### src/rtl/rx_cnt_pkg.sv
// Shared types and constants for the rx_mod_counter family of event counters.
// Optional compare feature of rx_mod_counter is enabled with the RX_CNT_CMP_EN macro.
package rx_cnt_pkg;

  typedef enum logic [2:0] {
    OP_HOLD,
    OP_UP,
    OP_DOWN,
    OP_LOAD,
    OP_CLEAR
  } cnt_op_e;

  localparam int CNT_MODE_WRAP = 0;
  localparam int CNT_MODE_SAT  = 1;

endpackage

### src/rtl/rx_cnt_next.sv
// Combinational next-count unit: applies one decoded operation to the current count
// and flags steps that hit a bound (wrap or blocked saturation).
module rx_cnt_next
  import rx_cnt_pkg::*;
#(
  parameter int WIDTH     = 3,
  parameter int MAX_VAL   = (1 << WIDTH) - 1,
  parameter int SATURATE  = CNT_MODE_WRAP,
  parameter int RESET_VAL = 0
) (
  input  cnt_op_e          op,
  input  logic [WIDTH-1:0] count,
  input  logic [WIDTH-1:0] load_val,
  output logic [WIDTH-1:0] next_count,
  output logic             bound_hit
);

  // One extra bit keeps the bound comparison honest when MAX_VAL < 2**WIDTH-1.
  localparam logic [WIDTH:0] MAX_EXT = (WIDTH+1)'(MAX_VAL);

  logic [WIDTH:0] count_ext;
  logic [WIDTH:0] load_ext;

  assign count_ext = {1'b0, count};
  assign load_ext  = {1'b0, load_val};

  always_comb begin
    next_count = count;
    bound_hit  = 1'b0;
    case (op)
      OP_CLEAR: next_count = WIDTH'(RESET_VAL);
      OP_LOAD:  next_count = (load_ext > MAX_EXT) ? WIDTH'(MAX_EXT) : load_val;
      OP_UP: begin
        if (count_ext >= MAX_EXT) begin
          bound_hit  = 1'b1;
          next_count = (SATURATE == CNT_MODE_SAT) ? count : '0;
        end else begin
          next_count = WIDTH'(count_ext + (WIDTH+1)'(1));
        end
      end
      OP_DOWN: begin
        if (count_ext == '0) begin
          bound_hit  = 1'b1;
          next_count = (SATURATE == CNT_MODE_SAT) ? count : WIDTH'(MAX_EXT);
        end else begin
          next_count = WIDTH'(count_ext - (WIDTH+1)'(1));
        end
      end
      default: next_count = count;
    endcase
  end

endmodule

### src/rtl/rx_mod_counter.sv
// Parametrised up/down modulus counter with wrap/saturate, load, terminal-count pulse and sticky ovf.
// Define RX_CNT_CMP_EN to add the cmp_val/cmp_hit compare-match pulse.
module rx_mod_counter
  import rx_cnt_pkg::*;
#(
  parameter int WIDTH     = 3,
  parameter int MAX_VAL   = (1 << WIDTH) - 1,
  parameter int SATURATE  = CNT_MODE_WRAP,
  parameter int RESET_VAL = 0
) (
  input  logic             clk,
  input  logic             rst,
  input  logic             clear,
  input  logic             load,
  input  logic [WIDTH-1:0] load_val,
  input  logic             incr,
  input  logic             decr,
  input  logic             ovf_clr,
`ifdef RX_CNT_CMP_EN
  input  logic [WIDTH-1:0] cmp_val,
  output logic             cmp_hit,
`endif
  output logic [WIDTH-1:0] count,
  output logic             at_max,
  output logic             at_zero,
  output logic             tc,
  output logic             ovf
);

  if (WIDTH < 1) begin : g_bad_width
    $fatal(1, "rx_mod_counter: WIDTH must be >= 1");
  end
  if (MAX_VAL < 0 || MAX_VAL > (1 << WIDTH) - 1) begin : g_bad_max
    $fatal(1, "rx_mod_counter: MAX_VAL out of range");
  end
  if (RESET_VAL < 0 || RESET_VAL > MAX_VAL) begin : g_bad_reset
    $fatal(1, "rx_mod_counter: RESET_VAL out of range");
  end

  cnt_op_e          op;
  logic [WIDTH-1:0] next_count;
  logic             bound_hit;

  always_comb begin
    op = OP_HOLD;
    if (clear)              op = OP_CLEAR;
    else if (load)          op = OP_LOAD;
    else if (incr ^ decr)   op = incr ? OP_UP : OP_DOWN;
  end

  rx_cnt_next #(
    .WIDTH    (WIDTH),
    .MAX_VAL  (MAX_VAL),
    .SATURATE (SATURATE),
    .RESET_VAL(RESET_VAL)
  ) u_next (
    .op        (op),
    .count     (count),
    .load_val  (load_val),
    .next_count(next_count),
    .bound_hit (bound_hit)
  );

  always_ff @(posedge clk) begin
    if (rst) begin
      count <= WIDTH'(RESET_VAL);
      tc    <= 1'b0;
      ovf   <= 1'b0;
`ifdef RX_CNT_CMP_EN
      cmp_hit <= 1'b0;
`endif
    end else begin
      count <= next_count;
      tc    <= bound_hit;
      // A new overflow beats ovf_clr; clear beats everything.
      if (op == OP_CLEAR)  ovf <= 1'b0;
      else if (bound_hit)  ovf <= 1'b1;
      else if (ovf_clr)    ovf <= 1'b0;
`ifdef RX_CNT_CMP_EN
      cmp_hit <= (next_count == cmp_val) &&
                 ((next_count != count) || (op == OP_LOAD) || (op == OP_CLEAR));
`endif
    end
  end

  assign at_max  = (count == WIDTH'(MAX_VAL));
  assign at_zero = (count == '0);

endmodule
### config.mk
export PLATFORM = ihp-sg13g2
export DESIGN_NAME = rx_mod_counter
export DESIGN_NICKNAME = d
export VERILOG_FILES = /design/src/rtl/rx_cnt_pkg.sv /design/src/rtl/rx_cnt_next.sv /design/src/rtl/rx_mod_counter.sv
export SDC_FILE = /design/constraint.sdc
export NUM_CORES = 1
export LEC_CHECK = 0
export BUFFER_PORTS_ARGS = -buffer_cell sg13g2_buf_2
export CORE_AREA = 18 18 81 84
export CTS_CLUSTER_DIAMETER = 150
export CTS_CLUSTER_SIZE = 6
export DETAILED_ROUTE_END_ITERATION = 10
export DIE_AREA = 0 0 99 102
export GPL_TIMING_DRIVEN = 0
export HOLD_SLACK_MARGIN = 0.08
export SLEW_MARGIN = 20
export SYNTH_ARGS = -nofsm -noshare
export SYNTH_HDL_FRONTEND = slang
export SYNTH_SLANG_ARGS = --single-unit
export TNS_END_PERCENT = 5
### constraint.sdc
create_clock -name clk -period 0.8 [get_ports clk]
set_input_delay 0.08 -clock clk [delete_from_list [all_inputs] [get_ports clk]]
set_output_delay 0.08 -clock clk [all_outputs]
set_load 0.02 [all_outputs]
==> results.py, run 1 <==
metrics = {
    "global_route": {
        "grt_pass1_vias": 353,
        "grt_pass1_wl_um": 2130,
        "antenna_found_initial": 0,
        "grt_max_degree": 9,
        "gr-total-overflow": 0,
        "grt_use_total": 0.0211,
    },
    "setup_path": {
        "critical-path-top-delay-family": "simple AND/OR/NAND/NOR gates",
        "crit_chain": "and3_2, a22oi_1, buf_1, nor4_1",
        "crit_arrival_ns": 0.80,
        "regToRegSetupSlack_ns": 0.009,
        "slowest_delay_ns": 0.22,
        "cp_num_buf_inv": 1,
        "crit_path_start_kind": "flip-flop",
        "crit_path_max_fanout": 7,
        "cpMaxStageDelayCell": "dfrbpq_2",
        "r2r_cells": 4,
        "path_class": "flip-flop to flip-flop",
        "r2r-start": "count[1]",
        "worst_ep_required_time_ns": 0.80,
        "timing.rr.end": "tc",
        "cp-end-kind": "flip-flop",
    },
    "synthesis": {
        "synth_compound_area_frac": 0.0691,
        "yosys.area_share.simple": 0.371,
        "ys_types": 20,
        "synth-seq-cells": 5,
        "ys_seq_area_frac": 0.425,
        "synth_comb_area_leader": "simple AND/OR/NAND/NOR gates",
        "synth_top_area_cell": "dfrbpq_1",
        "yosysWarnings": 1,
        "synth_top_area_share": 0.425,
        "synthXorXnorAreaFrac": 0.0503,
        "syn_area_per_cell_um2": 16.0,
        "synthCells": 36,
        "netlist_area_um2": 577,
        "synth_area_leaders": "dfrbpq_1, mux2_1, nand3_1",
        "synthMuxAreaShare": 0.0629,
    },
    "finish": {
        "drive_gt1_frac": 0.406,
        "antenna_cells": 0,
        "fill_cells": 303,
        "area_delta_synth_final_pct": 54.1,
        "multiInputGateArea_um2": 319,
        "final_cells": 69,
        "seq_area_um2": 250,
        "fin_nets": 80,
    },
    "floorplan": {
        "rows": 17,
        "fp.dieArea_mm2": 0.0101,
        "die_x_um": 99,
        "core_mm2": 0.00401,
        "initial_core_util": 0.144,
        "io_pins": 17,
        "num_tap_cells": 0,
        "die_h_um": 102,
    },
    "routing": {
        "drt_wl_total_um": 1490,
        "wl_metal3_um": 744,
        "wire_per_inst_um": 21.5,
        "via_count": 339,
        "detail_route.iter0.violations": 50,
        "viasPerCell": 4.91,
        "drtPass1Iterations": 2,
        "wl_metal2_um": 741,
        "drtAntennaViolNets": 0,
        "drcViolationCount": 0,
        "routed-wl-metal4_um": 0,
    },
    "timing": {
        "layout_setup_ws_ns": 0.00879,
        "fmax_mhz": 1260,
        "drv_fanout": 0,
        "rsz0062_at_grt": "true",
        "slew_headroom": 0.945,
        "fin_crit_sh": 0.989,
        "finalCriticalPeriod_ns": 0.791,
        "worst_slew_pin_slew_ns": 0.139,
        "finalMaxSlewViolations": 0,
        "skew_ns": 0.00184,
        "setup_viol": 0,
        "finalHoldViolations": 0,
    },
    "clocking": {
        "clk_pin_slew_ns": 0.04,
        "h-tree-depth": 1,
        "cts_tree": "built",
        "clkSinkCount": 5,
        "clk_latency_ns": 0.15,
        "root_buffer": "buf_2",
        "cts.path.max_buffers": 2,
        "cts_made_buffers": 3,
    },
    "placed_design": {
        "port_buffers": 16,
        "dp_slack_ns": 0.0158,
        "hpwlAfterDp_um": 1130,
        "placed_cells": 56,
        "gp_congestion": 0.477,
    },
    "hold_path": {
        "holdPathEnd": "count[1]",
        "min-delay-start": "load_val[1]",
        "hp-class": "input pin to flip-flop",
        "hold_depth": 3,
    },
    "run": {
        "drv_cap": 0,
    },
    "status": {
        "status": "complete, no violations",
    },
    "power": {
        "vdd_ir_drop_max_mv": 3.68,
        "leakage_uw": 0.196,
        "power_density_mw_per_mm2": 680,
    },
}
-- per-stage QoR --
step / setup TNS [ns] / util / hold WS [ns] / instance area (µm²) / total power (µW)
finish: 0 / 0.222 / 0.104 / 889 / 605
global route: -0.123 / 0.222 / 0.107 / 889 / 633
CTS: 0 / 0.209 / 0.102 / 838 / 607
detailed placement: 0 / 0.189 / 0.233 / 757 / 450
global placement: 0 / 0.189 / 0.226 / 757 / 448
floorplan: -0.0213 / - / 0.139 / 611 / 410
-- state kept, by name (all words and copies together), names as in the netlist --
signal and count:
tc 1, ovf 1, count 3
-- synth_stat cells --
cell type,instances
a22oi_1,2
and2_1,3
and3_1,1
dfrbpq_1,5
inv_1,1
mux2_1,2
nand2_1,2
nand2b_1,2
nand3_1,4
nand3b_1,1
nand4_1,1
nor2_1,1
nor2_2,1
nor2b_2,2
nor3_2,1
nor4_1,2
o21ai_1,2
tiehi,1
xnor2_1,1
xor2_1,1
-- worst max path at each step --
stage / startpoint / to / slack [ns] / cells past startpoint
2_1_floorplan: count[0] / ovf / -0.02 / 4
3_3_place_gp: count[0] / ovf / 0.04 / 4
3_5_place_dp: count[0] / ovf / 0.02 / 4
4_1_cts: count[1] / ovf / 0.02 / 4
5_1_grt: count[1] / tc / -0.04 / 4
6_report: count[1] / tc / 0.009 / 4
-- layer usage --
layer   vias to the layer above  global-route usage  part of all wire
Metal5                        -                   0                 0
Metal4                        0                   0                 0
Metal3                        0              0.0394              0.50
Metal2                      147              0.0451              0.50
Metal1                      192                   -                 -
-- timing repair --
action	CTS	global route
hold buffers	2	0
setup buffers	2	5
endpoints found under the setup margin	1	2
hold endpoints to repair	1	0
pin swaps	0	3
gates resized for setup	0	1
-- worst min-delay path, stage by stage --
cell	delay, ns
buf_2	0.06
nand3_1	0.04
nand2_1	0.04
-- kinds of logic (layout without fill, tap and decap cells) --
family,after synthesis,after routing
simple gates,21,21
flops,5,5
compound gates,4,4
xor+xnor,2,2
mux,2,2
other cells,1,5
buf+inv,1,30
-- layout make-up --
class                   count  area share
multi-input cells          29       0.359
flip-flops and latches      5       0.282
repair buffers             25       0.276
tie cells                   5      0.0408
clock buffers               3      0.0306
clock inverters             1     0.00612
inverters                   1     0.00612
-- report_power, final --
part	switching (µW)	internal (µW)
registers	6.49	351
clock network	68.1	77.4
logic	48.4	53.2
-- cell usage in the layout, fill, tap and decap left out, drive strengths merged --
cell,Yosys,routed
and2,3,3
nor4,2,2
xnor2,1,1
nand3b,1,1
buf,0,26
o21ai,2,2
dfrbpq,5,5
mux2,2,2
nand2,2,2
inv,1,2
and3,1,1
nand3,4,4
a22oi,2,2
dlygate4sd3,0,2
nor3,1,1
nand2b,2,2
nor2,2,2
xor2,1,1
nor2b,2,2
tiehi,1,5
nand4,1,1
Power figures use the tool's default switching activity.
==> inputs of run 2 (changes only) <==
--- a/config.mk
+++ b/config.mk
@@ -13,6 +13,7 @@
 export DIE_AREA = 0 0 99 102
 export GPL_TIMING_DRIVEN = 0
 export HOLD_SLACK_MARGIN = 0.08
+export REMOVE_ABC_BUFFERS = 1
 export SLEW_MARGIN = 20
 export SYNTH_ARGS = -nofsm -noshare
 export SYNTH_HDL_FRONTEND = slang
==> run 2 against run 1 <==
Clock-buffer cell count unchanged. Sequential power about the same. Critical path type unchanged. Critical path depth unchanged. Utilization down 0.90 points. Largest power group unchanged. Highest routed layer is now Metal4.
==> results.py, run 2 (synthesis results as in run 1) <==
metrics = {
    "setup_path": {
        "path_class": "flip-flop to flip-flop",
        "crit_path_max_fanout": 7,
        "regToRegSetupSlack_ns": 0.04,
        "timing.rr.end": "ovf",
        "r2r-start": "count[1]",
        "crit_path_start_kind": "flip-flop",
        "cp-end-kind": "flip-flop",
        "r2r_cells": 4,
        "crit_start": "count[1]",
        "crit_arrival_ns": 0.79,
        "worst_ep_required_time_ns": 0.83,
    },
    "power": {
        "pwr-share-clk": 0.239,
        "p_comb_frac": 0.163,
        "power.internal_uw": 479,
        "power_density_mw_per_mm2": 702,
        "leakage_uw": 0.198,
        "switching_share": 0.199,
        "power_switching_uw": 119,
        "finalPower_uw": 599,
        "vdd_ir_drop_max_mv": 5.54,
        "seqPwrFrac": 0.598,
    },
    "timing": {
        "tns_ns": 0,
        "fmax_mhz": 1310,
        "finalHoldViolations": 0,
        "setup_viol": 0,
        "hold_slack_ns": 0.103,
        "worst_slew_pin_slew_ns": 0.134,
        "drv_fanout": 0,
        "skew_ns": 0.00159,
        "slew_headroom": 0.947,
        "fin_crit_sh": 0.955,
        "finalMaxSlewViolations": 0,
        "finalCriticalPeriod_ns": 0.764,
        "layout_setup_ws_ns": 0.0364,
        "rsz0062_at_grt": "true",
    },
    "finish": {
        "final_cell_mix": "buf_2, tiehi, nand3_1",
        "layout_commonest_cell": "buf_2",
        "drive_gt1_frac": 0.409,
        "largest_reg_flops": 3,
        "area_delta_synth_final_pct": 47.8,
        "fin_nets": 77,
        "largest_registers": "count (3), ovf (1), tc (1)",
        "top_register": "count",
        "antenna_cells": 0,
        "final_cells": 66,
    },
    "floorplan": {
        "initial_core_util": 0.144,
        "die_h_um": 102,
        "num_tap_cells": 0,
        "io_pins": 17,
        "fp.dieArea_mm2": 0.0101,
        "die_x_um": 99,
        "core_mm2": 0.00401,
        "rows": 17,
    },
    "clocking": {
        "cts_made_buffers": 3,
        "cts.path.max_buffers": 2,
        "clk_latency_ns": 0.14,
        "clk_pin_slew_ns": 0.04,
        "root_buffer": "buf_2",
        "h-tree-depth": 1,
        "clkSinkCount": 5,
        "cts_tree": "built",
    },
    "global_route": {
        "antenna_found_initial": 0,
        "grt_max_degree": 9,
        "grt_pass1_wl_um": 1960,
        "grt_use_total": 0.0193,
        "grt_pass1_vias": 320,
        "gr-total-overflow": 0,
    },
    "routing": {
        "via_count": 332,
        "drcViolationCount": 0,
        "wl_metal2_um": 763,
        "detail_route.iter0.violations": 27,
        "drt_wl_total_um": 1470,
        "drtAntennaViolNets": 0,
        "routed-wl-metal4_um": 4,
        "drtPass1Iterations": 3,
        "viasPerCell": 5.03,
        "wire_per_inst_um": 22.3,
        "wl_metal3_um": 702,
    },
    "run": {
        "drv_cap": 0,
    },
    "placed_design": {
        "placed_cells": 56,
        "gp_congestion": 0.472,
        "dp_slack_ns": -0.0156,
        "port_buffers": 16,
        "hpwlAfterDp_um": 1140,
    },
    "hold_path": {
        "min-delay-start": "load_val[1]",
        "hold_depth": 3,
        "hp-class": "input pin to flip-flop",
        "holdPathEnd": "count[1]",
    },
    "status": {
        "status": "complete, no violations",
    },
}
-- run 2: cell types whose count changed in the layout (fill, tap and decap cells not counted), sizes merged --
| cell | delta |
|---|---|
| buf | -3 |
-- run 2: per-layer routing --
layer	global-route usage	up-vias	part of all wire
Metal3	0.0375	2	0.48
Metal1	-	186	-
Metal4	0	0	0.0027
Metal2	0.0395	144	0.52
Metal5	0	-	0
-- run 2: how the worst max path moves through the flow --
| stage | to | slack [ns] | depth (start not counted) |
|---|---|---|---|
| 2_1_floorplan | ovf | -0.12 | 4 |
| 3_3_place_gp | ovf | -0.0007 | 4 |
| 3_5_place_dp | ovf | -0.02 | 4 |
| 4_1_cts | ovf | 0.02 | 4 |
| 5_1_grt | ovf | -0.05 | 4 |
| 6_report | ovf | 0.04 | 4 |
-- run 2: layout make-up --
| cell class | instances | area [µm²] |
|---|---|---|
| clock buffers | 3 | 27.2 |
| clock inverters | 1 | 5.44 |
| fillers | 304 | 3160 |
| inverters | 1 | 5.44 |
| multi-input cells | 29 | 319 |
| flip-flops and latches | 5 | 250 |
| tie cells | 5 | 36.3 |
| repair buffers | 22 | 209 |
-- run 2: worst max-delay path: stages (launching register included) --
cell and delay, ns:
dfrbpq_2 0.22, and3_1 0.14, a22oi_1 0.09, o21ai_1 0.11, and2_1 0.10
-- run 2: what timing repair did --
item,in CTS,in global routing
hold buffers,1,1
pin swaps,0,2
setup endpoints to repair,1,2
gates cloned,0,0
setup buffers,0,4
resized for setup,2,2
hold endpoints to repair,1,1
-- run 2: metrics by stage --
stage	area, µm²	util
after floorplan	606	-
after global placement	751	0.187
after detailed placement	751	0.187
after CTS	804	0.200
after global routing	853	0.213
final	853	0.213
-- run 2: power groups by stage --
stage                     combinational (µW)  sequential (µW)  clock, µW
after floorplan                         43.1              364          0
after global placement                  84.5              360          0
after detailed placement                86.6              361          0
after CTS                               89.9              359        144
after global routing                     107              359        162
final                                   97.5              358        143
